--- config.mk ---
export PLATFORM = ihp-sg13g2
export DESIGN_NAME = sobel_window_ctrl
export DESIGN_NICKNAME = d
export VERILOG_FILES = /design/src/rtl/sobel_pkg.sv /design/src/rtl/sobel_raster_cnt.sv /design/src/rtl/sobel_window_ctrl.sv
export SDC_FILE = /design/constraint.sdc
export NUM_CORES = 1
export LEC_CHECK = 0
export BUFFER_PORTS_ARGS = -buffer_cell sg13g2_buf_2
export CAP_MARGIN = 5
export CORE_UTILIZATION = 35
export CTS_CLUSTER_SIZE = 8
export DETAILED_ROUTE_END_ITERATION = 10
export MAX_ROUTING_LAYER = Metal4
export REMOVE_ABC_BUFFERS = 1
export SLEW_MARGIN = 10
export SYNTH_ARGS = -nofsm -noshare
export SYNTH_HDL_FRONTEND = slang
export SYNTH_HIERARCHICAL = 1
export SYNTH_SLANG_ARGS = --single-unit
--- constraint.sdc ---
create_clock -name clk -period 1.9 [get_ports clk]
set_input_delay 0 -clock clk [delete_from_list [all_inputs] [get_ports clk]]
set_output_delay 0 -clock clk [all_outputs]
set_load 0.01 [all_outputs]
--- src/rtl/sobel_pkg.sv ---
// Shared types and constants for the Sobel window controller.
package sobel_pkg;

  localparam int IMG_W_MAX_DEF = 1024;
  localparam int IMG_H_MAX_DEF = 1024;
  localparam int AW = $clog2(IMG_W_MAX_DEF);
  localparam int DW = 11;

  localparam logic [DW-1:0] MIN_DIM = 11'd3;

  typedef enum logic [1:0] {
    IDLE,
    FILL,
    RUN,
    DONE
  } state_e;

endpackage

--- src/rtl/sobel_raster_cnt.sv ---
// Raster column/row counters with mod-3 line-buffer rotation.
module sobel_raster_cnt
  import sobel_pkg::*;
(
  input  logic          clk,
  input  logic          rst_n,
  input  logic          clr_i,
  input  logic          adv_i,
  input  logic [DW-1:0] width_i,
  input  logic [DW-1:0] height_i,
  output logic [DW-1:0] col_o,
  output logic [DW-1:0] row_o,
  output logic [1:0]    sel_o,
  output logic          last_col_o,
  output logic          last_px_o
);

  logic [DW-1:0] col_q, col_d;
  logic [DW-1:0] row_q, row_d;
  logic [1:0]    sel_q, sel_d;

  assign last_col_o = (col_q == width_i - 11'd1);
  assign last_px_o  = last_col_o
                   && (row_q == height_i - 11'd1);

  // The final pixel clears instead of wrapping so row never reaches height.
  always_comb begin
    col_d = col_q;
    row_d = row_q;
    sel_d = sel_q;
    if (clr_i || (adv_i && last_px_o)) begin
      col_d = '0;
      row_d = '0;
      sel_d = '0;
    end else if (adv_i) begin
      if (last_col_o) begin
        col_d = '0;
        row_d = row_q + 11'd1;
        sel_d = (sel_q == 2'd2) ? 2'd0
                                : sel_q + 2'd1;
      end else begin
        col_d = col_q + 11'd1;
      end
    end
  end

  always_ff @(posedge clk or negedge rst_n) begin
    if (!rst_n) begin
      col_q <= '0;
      row_q <= '0;
      sel_q <= '0;
    end else begin
      col_q <= col_d;
      row_q <= row_d;
      sel_q <= sel_d;
    end
  end

  assign col_o = col_q;
  assign row_o = row_q;
  assign sel_o = sel_q;

endmodule

--- src/rtl/sobel_window_ctrl.sv ---
// Frame FSM and registered line-buffer / window strobes for the Sobel core.
module sobel_window_ctrl
  import sobel_pkg::*;
#(
  parameter int IMG_W_MAX = IMG_W_MAX_DEF,
  parameter int IMG_H_MAX = IMG_H_MAX_DEF
) (
  input  logic          clk,
  input  logic          rst_n,
  input  logic          start_i,
  input  logic [DW-1:0] width_i,
  input  logic [DW-1:0] height_i,
  input  logic          done_i,
  output logic          lb_wr_en_o,
  output logic [1:0]    lb_sel_o,
  output logic [AW-1:0] lb_addr_o,
  output logic          shift_en_o,
  output logic          win_valid_o,
  output logic [DW-1:0] row_o,
  output logic [DW-1:0] col_o,
  output logic          busy_o,
  output logic          frame_done_o,
  output logic          cfg_err_o
);

  localparam logic [DW-1:0] W_MAX = DW'(IMG_W_MAX);
  localparam logic [DW-1:0] H_MAX = DW'(IMG_H_MAX);

  state_e state_q, state_d;

  logic [DW-1:0] w_q, w_d;
  logic [DW-1:0] h_q, h_d;
  logic          pix_q, pix_d;
  logic          win_q, win_d;
  logic          err_q, err_d;
  logic [1:0]    sel_q, sel_d;
  logic [DW-1:0] col_q, col_d;
  logic [DW-1:0] row_q, row_d;

  logic          size_ok;
  logic          start_ok;
  logic          accept;
  logic [DW-1:0] cnt_col;
  logic [DW-1:0] cnt_row;
  logic [1:0]    cnt_sel;
  logic          last_col;
  logic          last_px;

  assign size_ok = (width_i >= MIN_DIM)
                && (width_i <= W_MAX)
                && (height_i >= MIN_DIM)
                && (height_i <= H_MAX);

  assign start_ok = start_i && (state_q == IDLE)
                 && size_ok;
  assign accept = done_i
               && ((state_q == FILL) || (state_q == RUN));

  sobel_raster_cnt u_cnt (
    .clk        (clk),
    .rst_n      (rst_n),
    .clr_i      (start_ok),
    .adv_i      (accept),
    .width_i    (w_q),
    .height_i   (h_q),
    .col_o      (cnt_col),
    .row_o      (cnt_row),
    .sel_o      (cnt_sel),
    .last_col_o (last_col),
    .last_px_o  (last_px)
  );

  always_ff @(posedge clk or negedge rst_n) begin
    if (!rst_n) begin
      state_q <= IDLE;
    end else begin
      state_q <= state_d;
    end
  end

  always_comb begin
    state_d = state_q;
    unique case (state_q)
      IDLE: if (start_ok) state_d = FILL;
      FILL: if (accept && last_col
                && cnt_row == 11'd1) state_d = RUN;
      RUN:  if (accept && last_px) state_d = DONE;
      DONE: state_d = IDLE;
    endcase
  end

  always_comb begin
    busy_o       = (state_q == FILL)
                || (state_q == RUN);
    frame_done_o = (state_q == DONE);
  end

  // Pixel outputs describe the pixel accepted on the previous edge.
  always_comb begin
    w_d   = start_ok ? width_i : w_q;
    h_d   = start_ok ? height_i : h_q;
    err_d = start_i && (state_q == IDLE) && !size_ok;
    pix_d = accept;
    win_d = accept && (state_q == RUN)
         && (cnt_col >= 11'd2);
    sel_d = accept ? cnt_sel : sel_q;
    col_d = accept ? cnt_col : col_q;
    row_d = accept ? cnt_row : row_q;
  end

  always_ff @(posedge clk or negedge rst_n) begin
    if (!rst_n) begin
      w_q   <= '0;
      h_q   <= '0;
      err_q <= 1'b0;
      pix_q <= 1'b0;
      win_q <= 1'b0;
      sel_q <= '0;
      col_q <= '0;
      row_q <= '0;
    end else begin
      w_q   <= w_d;
      h_q   <= h_d;
      err_q <= err_d;
      pix_q <= pix_d;
      win_q <= win_d;
      sel_q <= sel_d;
      col_q <= col_d;
      row_q <= row_d;
    end
  end

  assign lb_wr_en_o  = pix_q;
  assign shift_en_o  = pix_q;
  assign win_valid_o = win_q;
  assign cfg_err_o   = err_q;
  assign lb_sel_o    = sel_q;
  assign lb_addr_o   = col_q[AW-1:0];
  assign col_o       = col_q;
  assign row_o       = row_q;

endmodule

After elaboration in Yosys (flattened, before gate mapping)

Index checks and enable logic that the tools add are counted.

Bits in registers: 75
Input port bits: 26
Output and inout bits: 40
Word-level logic and storage cells: 67

Add/subtract/negate cells: 5
Order comparisons: 5
Equal/unequal tests: 10
Muxes and demuxes: 14
Reductions and logical operators: 21

Operators with widths:

| kind                    | number |
|---|---|
| $mux W11                | 6 |
| $ge A11 B2 Y1 const B   | 3 |
| $add A11 B1 Y11 const B | 2 |
| $eq A11 B11 Y1          | 2 |
| $le A11 B11 Y1 const B  | 2 |
| $sub A11 B1 Y11 const B | 2 |
| $mux W2                 | 7 |
| $logic_and A1 B1 Y1     | 13 |
| $eq A11 B1 Y1 const B   | 1 |
| $pmux W2 S4             | 1 |
| $eq A2 B2 Y1 const B    | 3 |
| $ne A2 B1 Y1 const B    | 2 |
| $reduce_bool A2 Y1      | 2 |
| $reduce_and A3 Y1       | 1 |
| $add A2 B1 Y2 const B   | 1 |
| $eq A2 B1 Y1 const B    | 1 |
| $logic_not A2 Y1        | 1 |
| $logic_or A1 B1 Y1      | 2 |
| $ne A2 B2 Y1 const B    | 1 |
| $reduce_and A2 Y1       | 1 |
| $logic_not A1 Y1        | 1 |

Longest topological paths before layout

Gate-level depths: netlist (run 1).

Depth in word-level cells: 8
Depth in mapped cells: 12
Depth with buffers taken out: 10

By module

Netlist (run 1), hierarchy kept.

Modules (own cells, without submodules):

| module            | times used | cells each | area each (um^2) | seq. area each (um^2) |
|---|---|---|---|---|
| sobel_window_ctrl | 1          | 154        | 3866.5           | 2498.4 |
| sobel_raster_cnt  | 1          | 291        | 3800.6           | 1175.7 |

Least setup slack after synthesis (run 1)

Ideal clock, no wire load.

Path kind: flip-flop to flip-flop
Start point: register state_q[1]
End point: register u_cnt.col_q[3] (netlist: u_cnt/col_o[3])
Arrival: 1.552 ns
Required time: 1.770 ns
Slack: 0.218 ns
Cell stages (with the launch flop): 11
Buffers on the path: 2
Period minus slack after synthesis: 1.682 ns
Path through: dfrbpq_1 -> nand2b_1 -> nand2_1 -> nand2_1 -> buf_1 -> inv_1 -> buf_1 -> inv_1 -> nor2_1 -> nand2_1 -> o21ai_1

Word-level cells in the longest chain between the ends: 6

Ends and longest elaborated chain:

| item                                                  | RTL line                | source |
|---|---|---|
| start, declared                                       | sobel_window_ctrl.sv:29 | `state_e state_q, state_d;` |
| start signal, assigned                                | sobel_window_ctrl.sv:77 | `state_q <= state_d;` |
| $eq A2 B1 Y1 / $eq A2 B2 Y1 (equally long branches)   | -                       |  |
| $logic_or A1 B1 Y1 (*)                                | -                       |  |
| named net busy_o                                      | sobel_window_ctrl.sv:21 | `output logic busy_o,` |
| $logic_and A1 B1 Y1 (*)                               | sobel_window_ctrl.sv:57 | `&& ((state_q == FILL) \|\| (state_q == RUN));` |
| named net accept                                      | sobel_window_ctrl.sv:42 | `logic accept;` |
| $logic_and A1 B1 Y1                                   | sobel_raster_cnt.sv:31  | `if (clr_i \|\| (adv_i && last_px_o)) begin` |
| $logic_or A1 B1 Y1                                    | sobel_raster_cnt.sv:31  |  |
| $mux W11 / $reduce_bool A2 Y1 (equally long branches) | -                       |  |
| end signal, assigned                                  | sobel_raster_cnt.sv:53  | `col_q <= col_d;` |
| end, declared                                         | sobel_raster_cnt.sv:18  | `logic [DW-1:0] col_q, col_d;` |

The timed path passes the listed nets; every way through them passes the cells marked *.
A chain may end at the register's enable or synchronous reset.

Worst setup path after layout (run 1)

Start point: register w_q[1]
End point: register state_q[0]

Word-level cells in the longest chain between the ends: 6

Ends and longest elaborated chain:

| item                                   | RTL line                                         | source |
|---|---|---|
| start, declared                        | sobel_window_ctrl.sv:31                          | `logic [DW-1:0] w_q, w_d;` |
| start signal, assigned                 | sobel_window_ctrl.sv:122                         | `w_q <= w_d;` |
| $sub A11 B1 Y11 (*)                    | sobel_raster_cnt.sv:22                           | `assign last_col_o = (col_q == width_i - 11'd1);` |
| $eq A11 B11 Y1 (*)                     | sobel_raster_cnt.sv:22                           |  |
| named net last_col                     | sobel_window_ctrl.sv:46                          | `logic last_col;` |
| $logic_and A1 B1 Y1 (on tied branches) | sobel_raster_cnt.sv:24, sobel_window_ctrl.sv:85  |  |
| $logic_and A1 B1 Y1 (on tied branches) | sobel_window_ctrl.sv:87, sobel_window_ctrl.sv:86 |  |
| $ne A2 B1 Y1 (no line)                 | -                                                |  |
| $reduce_and A3 Y1 (no line) (*)        | -                                                |  |

Marks and branches as above.

==> impl_results.md, run 1 <==
- Antenna violations before repair: 0
- Most frequent cells in the layout: sg13g2_dfrbpq_1 (75), sg13g2_buf_2 (70), sg13g2_mux2_1 (52)
- Htree depth: 4
- Wire length of the first global-routing pass: 24200 um
- Measured slew at the worst slew-check pin: 0.265 ns
- Nature of the critical path endpoint: register
- Fin Clk Skew: 0.0127 ns
- Data arrival at the endpoint of the critical path: 1.94 ns
- Average instance area after synthesis: 17.2 um^2
- Clock tree from TritonCTS: done
- Via count of the first global-routing pass: 3751
- Post-synthesis cell area: 7670 um^2
- WP data required: 2.07 ns
- Total of flip-flops plus latches after synthesis: 75
- Max clock buf depth: 2
- Detail Route Metal3 WL: 7450 um
- Dominant combinational cell family by area after synthesis: simple AND/OR/NAND/NOR gates
- Maximum number of pins on one net before global-route repair: 17
- Final worst path period share: 93.2%
- XOR/XNOR Fraction of Synth Area: 3.22%
- Total wire length: 15300 um
- Area enclosed by the die boundary: 33500 um^2
- Run status: finished with violations
- Top cell family by delay on the critical path: simple AND/OR/NAND/NOR gates
- Final period demand of the worst path: 1.77 ns
- Mux cell area share after synthesis: 12.3%
- Starting density of the core: 36.2%
- Most common library cell in the layout ignoring fill and taps: sg13g2_dfrbpq_1
- Tap Cells: 0
- Critical path class: register to register
- Basic-gate share of the synthesized area counting and, or, nand and nor cells: 24.0%
- CTS Buf Count: 17
- Max-fanout violation count: 1
- Flop pwr share: 49.4%
- Internal cell power: 4.48 mW
- DRC violation count after routing: 0
- Slowest CP cell: sg13g2_nor4_2
- Antenna Violating Nets Remaining: 0
- Number of cells on the worst hold path: 3
- # clock sinks: 75
- Global router's overall resource usage: 8.72%
- Combinational group share of total power: 19.7%
- Clock network latency to the later pin of the worst-skew pair: 0.30 ns
- Nets@finish: 600
- List of cells traversed by the critical path: nor4_2 -> nand3b_1 -> a21o_1 -> nand2_1 -> and4_1 -> nand2_1 -> nor3_1 -> nand4_1 -> buf_2 -> nand2b_1 -> nand3_1
- Part of the Yosys area used for sequential elements: 47.9%
- Worst r2r path cells: 11
- RSZ-0062 raised after global routing: no
- Floorplan die height: 183 um
- Core area: 21200 um^2
- Largest voltage drop on the vdd net: 8.21 mV
- Area growth from synthesis to layout: 24.9%
- Clock network fraction of design power: 30.9%
- # setup viols final: 0
- Post-synthesis compound-gate area fraction: 8.23%
- Share of layout cells above drive strength 1: 16.1%
- Global placer's final weighted congestion: 0.620
- Worst min path class: input pin to register
- Count of boundary I/O pins: 66
- Switching share of power: 23.0%
- Max Clk Rate: 565 MHz
- Total buffers and inverters traversed by the critical path: 1
- Metal4 layer wire length in the routed design: 594 um
- Cell area power density: 607 nW/um^2
- Most frequent CP cell: sg13g2_nand2_1
- Max-capacitance violation count: 0
- Cell variety after synth: 31
- Port bufs: 65
- Gate count after technology mapping: 445
- Cell chosen for the clock root: sg13g2_buf_8
- Leftover overflow at the end of global routing: 0
- Power after layout: 5.81 mW
- Metal2 WL: 7250 um
- Violations in the final reports: max-fanout violations
- Final Hold Vio Count: 0
- Psw: 1.33 mW
- Clock Pin Slew Worst Setup and Hold Paths: 0.03 ns
- CP startpoint kind: register
- Via count: 3688
- Row Count: 38
- Normalized max-slew margin: 89.4%
- Max stage delay on crit path: 0.26 ns
- Post-DP HPWL: 11600 um
- DRC violation total after the first TritonRoute iteration: 279
- Ant. Diodes: 0
- YS warnings: 4
- Critical path peak fanout: 7
- Crit. path cell count: 11
- Via-to-Cell Ratio: 6.39
- Max-slew violation count: 0
- DR pass1 iterations: 5
- Average wire per cell in the routed design: 26.5 um
- Die Wd: 183 um
- Post-route core utilization: 45.2%
- Lkg Pwr: 793 nW
-- final timing paths --
path                                                  from                    endpoint  slack [ns]
worst max-delay path                    w_q[1]$_DFFE_PN0P_      state_q[0]$_DFFE_PN0P_        0.13
worst min-delay path                           height_i[5]          h_q[5]$_DFFE_PN0P_        0.28
worst max register to register          w_q[1]$_DFFE_PN0P_      state_q[0]$_DFFE_PN0P_        0.13
worst min register to register  u_cnt/sel_o[1]$_DFFE_PN0P_  u_cnt/sel_o[1]$_DFFE_PN0P_        0.31
max in group asynchronous                            rst_n  u_cnt/row_o[7]$_DFFE_PN0P_        1.02
min in group asynchronous                            rst_n  u_cnt/col_o[5]$_DFFE_PN0P_        0.32
-- layout make-up --
type	instances	area, um^2
fill	1236	11600
sequential	75	3670
multi-input combinational	328	3670
timing repair buffer	137	1370
clock buffer	17	749
inverter	15	83.5
clock inverter	5	27.2
-- tightest hold or removal path, stage by stage --
cell	delay [ns]
sg13g2_dlygate4sd3_1	0.35
sg13g2_buf_2	0.08
sg13g2_mux2_1	0.08
-- cells by family after synthesis --
| kind of cell | count (synthesis) |
|---|---|
| simple gates | 195 |
| xor+xnor | 17 |
| buf+inv | 42 |
| mux | 52 |
| flops | 75 |
| compound gates | 64 |
-- power groups by stage --
stage / combinational, mW / clock (mW) / sequential (mW)
finish: 1.14 / 1.79 / 2.87
global route: 1.27 / 1.90 / 2.93
CTS: 1.14 / 1.83 / 2.88
detailed placement: 1.10 / 0 / 2.90
global placement: 1.08 / 0 / 2.88
floorplan: 0.727 / 0 / 2.86
-- through the flow --
step / instance area [um^2] / std cells / worst slack [ns] / TNS, ns / hold slack [ns]
floorplan: 7420 / 418 / -1.19 / -24.31 / 0.0817
global placement: 8340 / 525 / 0.134 / 0 / 0.153
detailed placement: 8340 / 525 / 0.0760 / 0 / 0.170
CTS: 9540 / 573 / 0.0689 / 0 / 0.262
global route: 9570 / 577 / 0.0165 / 0 / 0.267
finish: 9570 / 577 / 0.129 / 0 / 0.279
-- registers in the layout (all words and copies together) (netlist names) --
| name | count |
|---|---|
| u_cnt/col_o | 11 |
| row_o | 11 |
| u_cnt/row_o | 11 |
| state_q | 2 |
| w_q | 11 |
| win_valid_o | 1 |
| lb_wr_en_o | 1 |
| h_q | 11 |
| lb_sel_o | 2 |
| u_cnt/sel_o | 2 |
| cfg_err_o | 1 |
| col_o | 11 |
-- timing repair --
| item | CTS | global route |
|---|---|---|
| hold buffers | 26 | 0 |
| endpoints found under the setup margin | 0 | 18 |
| resized for setup | 0 | 2 |
| setup buffers | 0 | 4 |
| hold endpoints to repair | 28 | 0 |
-- cell usage after synthesis --
master,number,area share [%]
sg13g2_a21o_1,3,0.50
sg13g2_a21oi_1,15,1.8
sg13g2_a221oi_1,2,0.38
sg13g2_a22oi_1,16,2.3
sg13g2_and2_1,11,1.3
sg13g2_and3_1,6,0.99
sg13g2_and4_1,5,0.95
sg13g2_buf_1,20,1.9
sg13g2_buf_2,3,0.35
sg13g2_buf_4,2,0.38
sg13g2_buf_8,2,0.62
sg13g2_dfrbpq_1,75,48
sg13g2_inv_1,15,1.1
sg13g2_mux2_1,52,12
sg13g2_nand2_1,32,3.0
sg13g2_nand2_2,1,0.14
sg13g2_nand2b_1,12,1.4
sg13g2_nand3_1,28,3.3
sg13g2_nand3b_1,9,1.5
sg13g2_nand4_1,7,0.99
sg13g2_nor2_1,22,2.1
sg13g2_nor2b_1,23,2.7
sg13g2_nor3_1,15,1.8
sg13g2_nor4_1,17,2.4
sg13g2_nor4_2,2,0.57
sg13g2_o21ai_1,28,3.3
sg13g2_or2_1,1,0.12
sg13g2_or3_1,2,0.33
sg13g2_or4_1,2,0.38
sg13g2_xnor2_1,8,1.5
sg13g2_xor2_1,9,1.7
-- per-layer routing --
layer | GRT usage, % | vias up | part of all wire (%)
Metal3 | 10.6 | 112 | 49
Metal1 | - | 1908 | -
Metal4 | 0 | 0 | 3.9
Metal2 | 15.1 | 1668 | 47
Metal5 | - | - | 0
No activity file was read; power rests on OpenSTA's default activity.
==> run 2, diff against run 1 <==
--- a/config.mk
+++ b/config.mk
@@ -5,6 +5,7 @@
 export SDC_FILE = /design/constraint.sdc
 export NUM_CORES = 1
 export LEC_CHECK = 0
+export ABC_AREA = 1
 export BUFFER_PORTS_ARGS = -buffer_cell sg13g2_buf_2
 export CAP_MARGIN = 5
 export CORE_UTILIZATION = 35
==> run 2 against run 1 <==
The flow still finishes with violations (max-fanout violations); cell count is 11% higher; register-to-register slack better by 0.04 ns; critical path depth is 5 higher; clock-buffer cell count stayed put; area after synthesis is 2.4% lower; flip-flop and latch count stayed put; combinational power is 67% higher; core utilization is 0.89 points lower; die area is 2.0% lower; critical path type unchanged; critical endpoint is now u_cnt/row_o[2]$_DFFE_PN0P_; largest cell class unchanged; largest power group unchanged; highest routed layer unchanged.
==> impl_results.md, run 2 <==
- Clock Pin Slew Worst Setup and Hold Paths: 0.03 ns (about the same)
- WP data required: 2.07 ns (about the same)
- Via count: 3575 (was 3688)
- Leading post-synthesis cells by instance count: sg13g2_nand2_1 (153), sg13g2_dfrbpq_1 (75), sg13g2_inv_1 (56), sg13g2_nor2_1 (43), sg13g2_nand4_1 (30) (was sg13g2_dfrbpq_1 (75), sg13g2_mux2_1 (52), sg13g2_nand2_1 (32), sg13g2_nand3_1 (28), sg13g2_o21ai_1 (28))
- Internal cell power: 5.21 mW (was 4.48 mW)
- Startpoint of the tightest hold check path: start_i (was height_i[5])
- Final period demand of the worst path: 1.73 ns (was 1.77 ns)
- Wire length of the first global-routing pass: 22100 um (was 24200 um)
- Share of layout cells above drive strength 1: 15.5% (was 16.1%)
- Antenna violations before repair: 0 (unchanged)
- Final worst path period share: 91.1% (was 93.2%)
- Clock network latency to the later pin of the worst-skew pair: 0.30 ns (about the same)
- Minimum setup slack after placement: 0.117 ns (was 0.0760 ns)
- Worst r2r path cells: 16 (was 11)
- Worst setup slack for register-to-register paths: 0.17 ns (was 0.13 ns)
- Max clock buf depth: 2 (unchanged)
- Floorplan die height: 181 um (was 183 um)
- Die Wd: 181 um (was 183 um)
- CTS Buf Count: 17 (unchanged)
- Total of flip-flops plus latches after synthesis: 75 (unchanged)
- Post-synth top area share: 49.1% (was 47.9%)
- Max-fanout violation count: 1 (unchanged)
- Fin Clk Skew: 0.0112 ns (was 0.0127 ns)
- Cells taking the most area after synthesis: sg13g2_dfrbpq_1 (49%), sg13g2_nand2_1 (15%), sg13g2_nand4_1 (4.4%), sg13g2_nor2_1 (4.2%), sg13g2_inv_1 (4.1%) (was sg13g2_dfrbpq_1 (48%), sg13g2_mux2_1 (12%), sg13g2_nand3_1 (3.3%), sg13g2_o21ai_1 (3.3%), sg13g2_nand2_1 (3.0%))
- Critical path class: register to register (unchanged)
- Normalized max-slew margin: 90.9% (was 89.4%)
- Cell chosen for the clock root: sg13g2_buf_8 (unchanged)
- Nets@finish: 661 (was 600)
- Library cell with the highest instance count after synthesis: sg13g2_nand2_1 (was sg13g2_dfrbpq_1)
- Post-synthesis cell area: 7480 um^2 (was 7670 um^2)
- Switching share of power: 26.8% (was 23.0%)
- Lkg Pwr: 791 nW (was 793 nW)
- Combinational group share of total power: 26.8% (was 19.7%)
- Max-capacitance violation count: 0 (unchanged)
- Port bufs: 65 (unchanged)
- Area enclosed by the die boundary: 32800 um^2 (was 33500 um^2)
- Nature of the critical path endpoint: register (unchanged)
- Area growth from synthesis to layout: 24.2% (was 24.9%)
- Core area: 21000 um^2 (was 21200 um^2)
- DRC violation count after routing: 0 (unchanged)
- DR pass1 iterations: 4 (was 5)
- Worst min path class: input pin to register (unchanged)
- Cell variety after synth: 27 (was 31)
- Average instance area after synthesis: 14.5 um^2 (was 17.2 um^2)
- Flop pwr share: 48.1% (was 49.4%)
- Worst Hold Slack: 0.0876 ns (was 0.279 ns)
- YS warnings: 4 (unchanged)
- Startpoint of the worst register-to-register path: w_q[1]$_DFFE_PN0P_ (unchanged)
- Critical path peak fanout: 8 (was 7)
- Row Count: 38 (unchanged)
- Maximum number of pins on one net before global-route repair: 17 (unchanged)
- Run status: finished with violations (unchanged)
- Cell area power density: 765 nW/um^2 (was 607 nW/um^2)
- Post-route worst setup slack: 0.170 ns (was 0.129 ns)
- Final Hold Vio Count: 0 (unchanged)
- # setup viols final: 0 (unchanged)
- Ant. Diodes: 0 (unchanged)
- Gate count after technology mapping: 517 (was 445)
- Largest voltage drop on the vdd net: 4.79 mV (was 8.21 mV)
- Data arrival at the endpoint of the critical path: 1.90 ns (was 1.94 ns)
- Clock network fraction of design power: 25.1% (was 30.9%)
- Global router's overall resource usage: 8.02% (was 8.72%)
- Leftover overflow at the end of global routing: 0 (unchanged)
- Worst Hold End: w_q[10]$_DFFE_PN0P_ (was h_q[5]$_DFFE_PN0P_)
- Via count of the first global-routing pass: 3660 (was 3751)
- CP startpoint kind: register (unchanged)
- Measured slew at the worst slew-check pin: 0.227 ns (was 0.265 ns)
- Most common library cell in the layout ignoring fill and taps: sg13g2_nand2_1 (was sg13g2_dfrbpq_1)
- Average wire per cell in the routed design: 21.3 um (was 26.5 um)
- Post-DP HPWL: 10600 um (was 11600 um)
- Violations in the final reports: max-fanout violations (unchanged)
- Post-synthesis cell type with the largest combined area: sg13g2_dfrbpq_1 (unchanged)
- Most frequent cells in the layout: sg13g2_nand2_1 (153), sg13g2_dfrbpq_1 (75), sg13g2_buf_2 (66) (was sg13g2_dfrbpq_1 (75), sg13g2_buf_2 (70), sg13g2_mux2_1 (52))
- Tap Cells: 0 (unchanged)
- Antenna Violating Nets Remaining: 0 (unchanged)
- DRC violation total after the first TritonRoute iteration: 155 (was 279)
- Via-to-Cell Ratio: 5.60 (was 6.39)
- Reg-to-Reg End: u_cnt/row_o[2]$_DFFE_PN0P_ (was state_q[0]$_DFFE_PN0P_)
- Total wire length: 13600 um (was 15300 um)
- Htree depth: 4 (unchanged)
- Starting density of the core: 35.7% (was 36.2%)
- Max-slew violation count: 0 (unchanged)
- Psw: 1.90 mW (was 1.33 mW)
- Count of boundary I/O pins: 66 (unchanged)
- Part of the Yosys area used for sequential elements: 49.1% (was 47.9%)
- Global placer's final weighted congestion: 0.638 (was 0.620)
- Clock tree from TritonCTS: done (unchanged)
- Predominant post-synthesis flop cell: sg13g2_dfrbpq_1 (unchanged)
- Number of cells on the worst hold path: 4 (was 3)
- # clock sinks: 75 (unchanged)
- Max Clk Rate: 578 MHz (was 565 MHz)
## run 2: changes by cell type after synthesis, moves of 9 or more
cell | previous run | this run
sg13g2_nand2_1 | 32 | 153
sg13g2_inv_1 | 15 | 56
sg13g2_mux2_1 | 52 | 16
sg13g2_nand4_1 | 7 | 30
sg13g2_nor2_1 | 22 | 43
sg13g2_nor2b_1 | 23 | 5
sg13g2_a22oi_1 | 16 | 0
sg13g2_nor4_1 | 17 | 2
sg13g2_xnor2_1 | 8 | 19
sg13g2_and2_1 | 11 | 2
sg13g2_nor3_1 | 15 | 6
## run 2: area by class of cell
cell class,count,area (um^2)
Timing Repair Buffer,125,1250
Sequential cell,75,3670
Inverter,56,305
Fill cell,1265,11700
Multi-Input combinational cell,360,3290
Clock inverter,5,27.2
Clock buffer,17,749
## run 2: worst max-delay path by stage
stage	to	from	slack [ns]
2_1_floorplan	u_cnt/row_o[1]$_DFFE_PN0P_	state_q[0]$_DFFE_PN0P_	-0.09
3_3_place_gp	u_cnt/row_o[8]$_DFFE_PN0P_	w_q[1]$_DFFE_PN0P_	0.19
3_5_place_dp	u_cnt/row_o[5]$_DFFE_PN0P_	w_q[1]$_DFFE_PN0P_	0.12
4_1_cts	u_cnt/row_o[2]$_DFFE_PN0P_	w_q[0]$_DFFE_PN0P_	0.06
5_1_grt	u_cnt/row_o[5]$_DFFE_PN0P_	w_q[0]$_DFFE_PN0P_	-0.02
6_report	u_cnt/row_o[2]$_DFFE_PN0P_	w_q[1]$_DFFE_PN0P_	0.17
## run 2: repair_timing
action	4_1_cts	5_1_grt
setup endpoints to repair	0	13
setup buffers	0	4
gates resized for setup	0	6
hold endpoints to repair	25	0
hold buffers	23	0
## run 2: layer usage
layer,global-route usage [%],share of wire [%],wire (um)
Metal4,0,2.7,370
Metal5,-,0,0
Metal2,13.9,50,6750
Metal3,9.68,48,6480
## run 2: kinds of logic after synthesis
kind of cell | count (synthesis) | share of synthesized area [%]
AND/OR/NAND/NOR | 285 | 31.2
buffers and inverters | 82 | 7.08
flip-flops | 75 | 49.1
AO/OA/AOI/OAI | 38 | 4.68
XOR/XNOR | 21 | 4.07
multiplexers | 16 | 3.88
## run 2: per-stage QoR
step                power [mW]  instance area [um^2]  cells  TNS (ns)  utilization [%]
finish                    7.11                  9300    638         0             44.3
global route              7.55                  9300    638   -0.0686             44.3
CTS                       7.15                  9240    634         0             44.1
detailed placement        5.31                  8090    589         0             38.6
global placement          5.25                  8090    589         0             38.6
floorplan                 4.64                  7260    491    -0.843                -
## run 2: critical path, stage by stage, from the launching register on
cell and delay [ns]:
sg13g2_dfrbpq_1 0.21, sg13g2_nor2_2 0.09, sg13g2_nand3_1 0.18, sg13g2_nor2_2 0.10, sg13g2_nand3b_1 0.12, sg13g2_nand2_1 0.06, sg13g2_nand2_1 0.06, sg13g2_xnor2_1 0.11
sg13g2_nor2_2 0.08, sg13g2_nand2_1 0.06, sg13g2_nor2b_2 0.09, sg13g2_nand2_1 0.10, sg13g2_nand2_1 0.06, sg13g2_nand2_2 0.09, sg13g2_buf_4 0.12, sg13g2_nand2_1 0.04
sg13g2_nor2_1 0.03
## run 2: power by group through the flow
stage               combinational (mW)  clock (mW)  sequential (mW)
floorplan                         1.25           0             3.39
global placement                  1.81           0             3.43
detailed placement                1.86           0             3.45
CTS                               1.90        1.82             3.43
global route                      2.15        1.89             3.50
finish                            1.90        1.79             3.42
==> run 3, diff against run 2 <==
--- a/config.mk
+++ b/config.mk
@@ -9,6 +9,7 @@
 export BUFFER_PORTS_ARGS = -buffer_cell sg13g2_buf_2
 export CAP_MARGIN = 5
 export CORE_UTILIZATION = 35
+export CTS_BUF_LIST = sg13g2_buf_4
 export CTS_CLUSTER_SIZE = 8
 export DETAILED_ROUTE_END_ITERATION = 10
 export MAX_ROUTING_LAYER = Metal4
==> run 3 against run 2 <==
The flow still finishes with violations (max-fanout violations); flip-flop and latch count did not move; routed wire length is 2.0% lower; combinational power barely moved; global-route usage fell by 0.21 points; cell count increased by 0.16%; clock skew shrank 0.0015 ns; sequential power about the same; power fell by 16%; register-to-register slack improved by 0.02 ns; critical path depth fell by 4.
==> impl_results.md, run 3 (same netlist as run 2, synthesis figures left out) <==
- Run status: finished with violations (unchanged)
- Violations in the final reports: max-fanout violations (unchanged)
- Port bufs: 65 (unchanged)
- Top cell family by delay on the critical path: simple AND/OR/NAND/NOR gates (unchanged)
- Global router's overall resource usage: 7.81% (was 8.02%)
- Critical path peak fanout: 8 (unchanged)
- Clock Pin Slew Worst Setup and Hold Paths: 0.05 ns (was 0.03 ns)
- Starting density of the core: 35.7% (unchanged)
- Max-fanout violation count: 1 (unchanged)
- Worst Hold End: w_q[10]$_DFFE_PN0P_ (unchanged)
- Htree depth: 4 (unchanged)
- Leftover overflow at the end of global routing: 0 (unchanged)
- Antenna Violating Nets Remaining: 0 (unchanged)
- Clock network latency to the later pin of the worst-skew pair: 0.29 ns (was 0.30 ns)
- Ant. Diodes: 0 (unchanged)
- Worst min path class: input pin to register (unchanged)
- Max-slew violation count: 0 (unchanged)
- Maximum number of pins on one net before global-route repair: 17 (unchanged)
- Max clock buf depth: 2 (unchanged)
- Total buffers and inverters traversed by the critical path: 1 (unchanged)
- Standard cell area after detailed placement: 8090 um^2 (unchanged)
- Total wire length: 13300 um (was 13600 um)
- Area growth from synthesis to layout: 17.6% (was 24.2%)
- Largest voltage drop on the vdd net: 8.12 mV (was 4.79 mV)
- Tap Cells: 0 (unchanged)
- Post-route worst setup slack: 0.193 ns (was 0.170 ns)
- # setup viols final: 0 (unchanged)
- Core area: 21000 um^2 (unchanged)
- Final Hold Vio Count: 0 (unchanged)
- Fin Clk Skew: 0.00966 ns (was 0.0112 ns)
- # clock sinks: 75 (unchanged)
- Startpoint of the tightest hold check path: start_i (unchanged)
- Most frequent CP cell: sg13g2_nand2_1 (unchanged)
- Minimum setup slack after placement: 0.117 ns (unchanged)
- Post-DP HPWL: 10600 um (unchanged)
- Worst r2r path cells: 12 (was 16)
- CP startpoint kind: register (unchanged)
- Floorplan die height: 181 um (unchanged)
- Data arrival at the endpoint of the critical path: 1.87 ns (was 1.90 ns)
- Slowest CP cell: sg13g2_dfrbpq_2 (was sg13g2_dfrbpq_1)
- Max stage delay on crit path: 0.21 ns (about the same)
- DRC violation count after routing: 0 (unchanged)
- Share of layout cells above drive strength 1: 15.6% (was 15.5%)
- Nets@finish: 662 (was 661)
- Final worst path period share: 89.8% (was 91.1%)
- Via count: 3555 (was 3575)
- Final period demand of the worst path: 1.71 ns (was 1.73 ns)
- Max Clk Rate: 586 MHz (was 578 MHz)
- Cell area power density: 682 nW/um^2 (was 765 nW/um^2)
- Most frequent cells in the layout: sg13g2_nand2_1 (153), sg13g2_dfrbpq_1 (73), sg13g2_buf_2 (65) (was sg13g2_nand2_1 (153), sg13g2_dfrbpq_1 (75), sg13g2_buf_2 (66))
- Row Count: 38 (unchanged)
- Final instance area: 8800 um^2 (was 9300 um^2)
- Via-to-Cell Ratio: 5.56 (was 5.60)
- Area enclosed by the die boundary: 32800 um^2 (unchanged)
- Max-capacitance violation count: 0 (unchanged)
- DRC violation total after the first TritonRoute iteration: 161 (was 155)
- Cell chosen for the clock root: sg13g2_buf_4 (was sg13g2_buf_8)
- Global placer's final weighted congestion: 0.638 (unchanged)
- Worst setup slack for register-to-register paths: 0.19 ns (was 0.17 ns)
- Wire length of the first global-routing pass: 21700 um (was 22100 um)
- Count of boundary I/O pins: 66 (unchanged)
- Measured slew at the worst slew-check pin: 0.226 ns (was 0.227 ns)
- DR pass1 iterations: 4 (unchanged)
- Via count of the first global-routing pass: 3644 (was 3660)
- Critical path class: register to register (unchanged)
- CTS Buf Count: 17 (unchanged)
- Lkg Pwr: 802 nW (was 791 nW)
- Reg-to-Reg End: u_cnt/row_o[6]$_DFFE_PN0P_ (was u_cnt/row_o[2]$_DFFE_PN0P_)
- Normalized max-slew margin: 91.0% (was 90.9%)
- WP data required: 2.06 ns (was 2.07 ns)
- Antenna violations before repair: 0 (unchanged)
- List of cells traversed by the critical path: nor2_2 -> nand4_1 -> nor3_2 -> nand3_1 -> o21ai_1 -> nand2_1 -> nand2_1 -> nand3_1 -> a21oi_2 -> buf_4 -> nand2_1 -> a21oi_1 (was nor2_2 -> nand3_1 -> nor2_2 -> nand3b_1 -> nand2_1 -> nand2_1 -> xnor2_1 -> nor2_2 -> nand2_1 -> nor2b_2 -> nand2_1 -> nand2_1 -> nand2_2 -> buf_4 -> nand2_1 -> nor2_1)
- Startpoint of the worst register-to-register path: w_q[0]$_DFFE_PN0P_ (was w_q[1]$_DFFE_PN0P_)
- Average wire per cell in the routed design: 20.8 um (was 21.3 um)
- Die Wd: 181 um (unchanged)
- Most common library cell in the layout ignoring fill and taps: sg13g2_nand2_1 (unchanged)
- Nature of the critical path endpoint: register (unchanged)
- Number of cells on the worst hold path: 4 (unchanged)
- Clock tree from TritonCTS: done (unchanged)
[run 3: changes by cell type in the layout (fill, tap and decap cells not counted), moves of 2 or more]
cell	before	now
sg13g2_buf_16	16	0
sg13g2_buf_4	2	19
sg13g2_dfrbpq_1	75	73
sg13g2_buf_1	34	36
sg13g2_dfrbpq_2	0	2
[run 3: cell type report]
class                      instances  area [um^2]
multi-input combinational        360         3290
sequential                        75         3680
clock buffer                      17          247
inverter                          56          305
timing repair buffer             126         1260
clock inverter                     5         27.2
fill                            1314        12200
[run 3: how the worst max path moves through the flow]
stage                                 from                          to  slack (ns)  cells after the start
finish                  w_q[0]$_DFFE_PN0P_  u_cnt/row_o[6]$_DFFE_PN0P_        0.19                     12
global placement        w_q[1]$_DFFE_PN0P_  u_cnt/row_o[8]$_DFFE_PN0P_        0.19                     12
global route            w_q[0]$_DFFE_PN0P_      state_q[0]$_DFFE_PN0P_      -0.007                     15
floorplan           state_q[0]$_DFFE_PN0P_  u_cnt/row_o[1]$_DFFE_PN0P_       -0.09                     10
detailed placement      w_q[1]$_DFFE_PN0P_  u_cnt/row_o[5]$_DFFE_PN0P_        0.12                     14
CTS                     w_q[0]$_DFFE_PN0P_  u_cnt/row_o[5]$_DFFE_PN0P_        0.10                     14
[run 3: through the flow]
stage	hold slack, ns	util (%)	cells	setup TNS, ns	power, mW
2_1_floorplan	0.0917	-	491	-0.843	4.64
3_3_place_gp	0.190	38.6	589	0	5.25
3_5_place_dp	0.190	38.6	589	0	5.31
4_1_cts	0.0858	41.7	634	0	6.03
5_1_grt	0.0897	42.0	639	-0.0117	6.43
6_report	0.0933	42.0	639	0	6.01
[run 3: worst register-to-register path, stage delays in order (launching register included)]
cell and delay, ns:
sg13g2_dfrbpq_2 0.21, sg13g2_nor2_2 0.08, sg13g2_nand4_1 0.17, sg13g2_nor3_2 0.12, sg13g2_nand3_1 0.17, sg13g2_o21ai_1 0.14, sg13g2_nand2_1 0.07, sg13g2_nand2_1 0.05
sg13g2_nand3_1 0.14, sg13g2_a21oi_2 0.12, sg13g2_buf_4 0.14, sg13g2_nand2_1 0.09, sg13g2_a21oi_1 0.09
[run 3: power by group]
group	internal [mW]	switching [mW]
clock	0.333	0.355
sequential	3.05	0.368
combinational	0.893	1.01
total	4.27	1.73
[run 3: routing by layer]
metal   up-vias  GRT usage [%]  wire [um]  part of all wire [%]
Metal1     1953              -          -                     -
Metal2     1550           13.1       6680                    50
Metal3       52           9.74       6460                    48
Metal4        0              0        190                   1.4
Metal5        -              -          0                     0
[run 3: what timing repair did]
item                                    in CTS  in global routing
endpoints found under the setup margin       0                 13
setup buffers                                0                  5
hold endpoints to repair                    25                  0
hold buffers                                23                  0
gates resized for setup                      0                  8
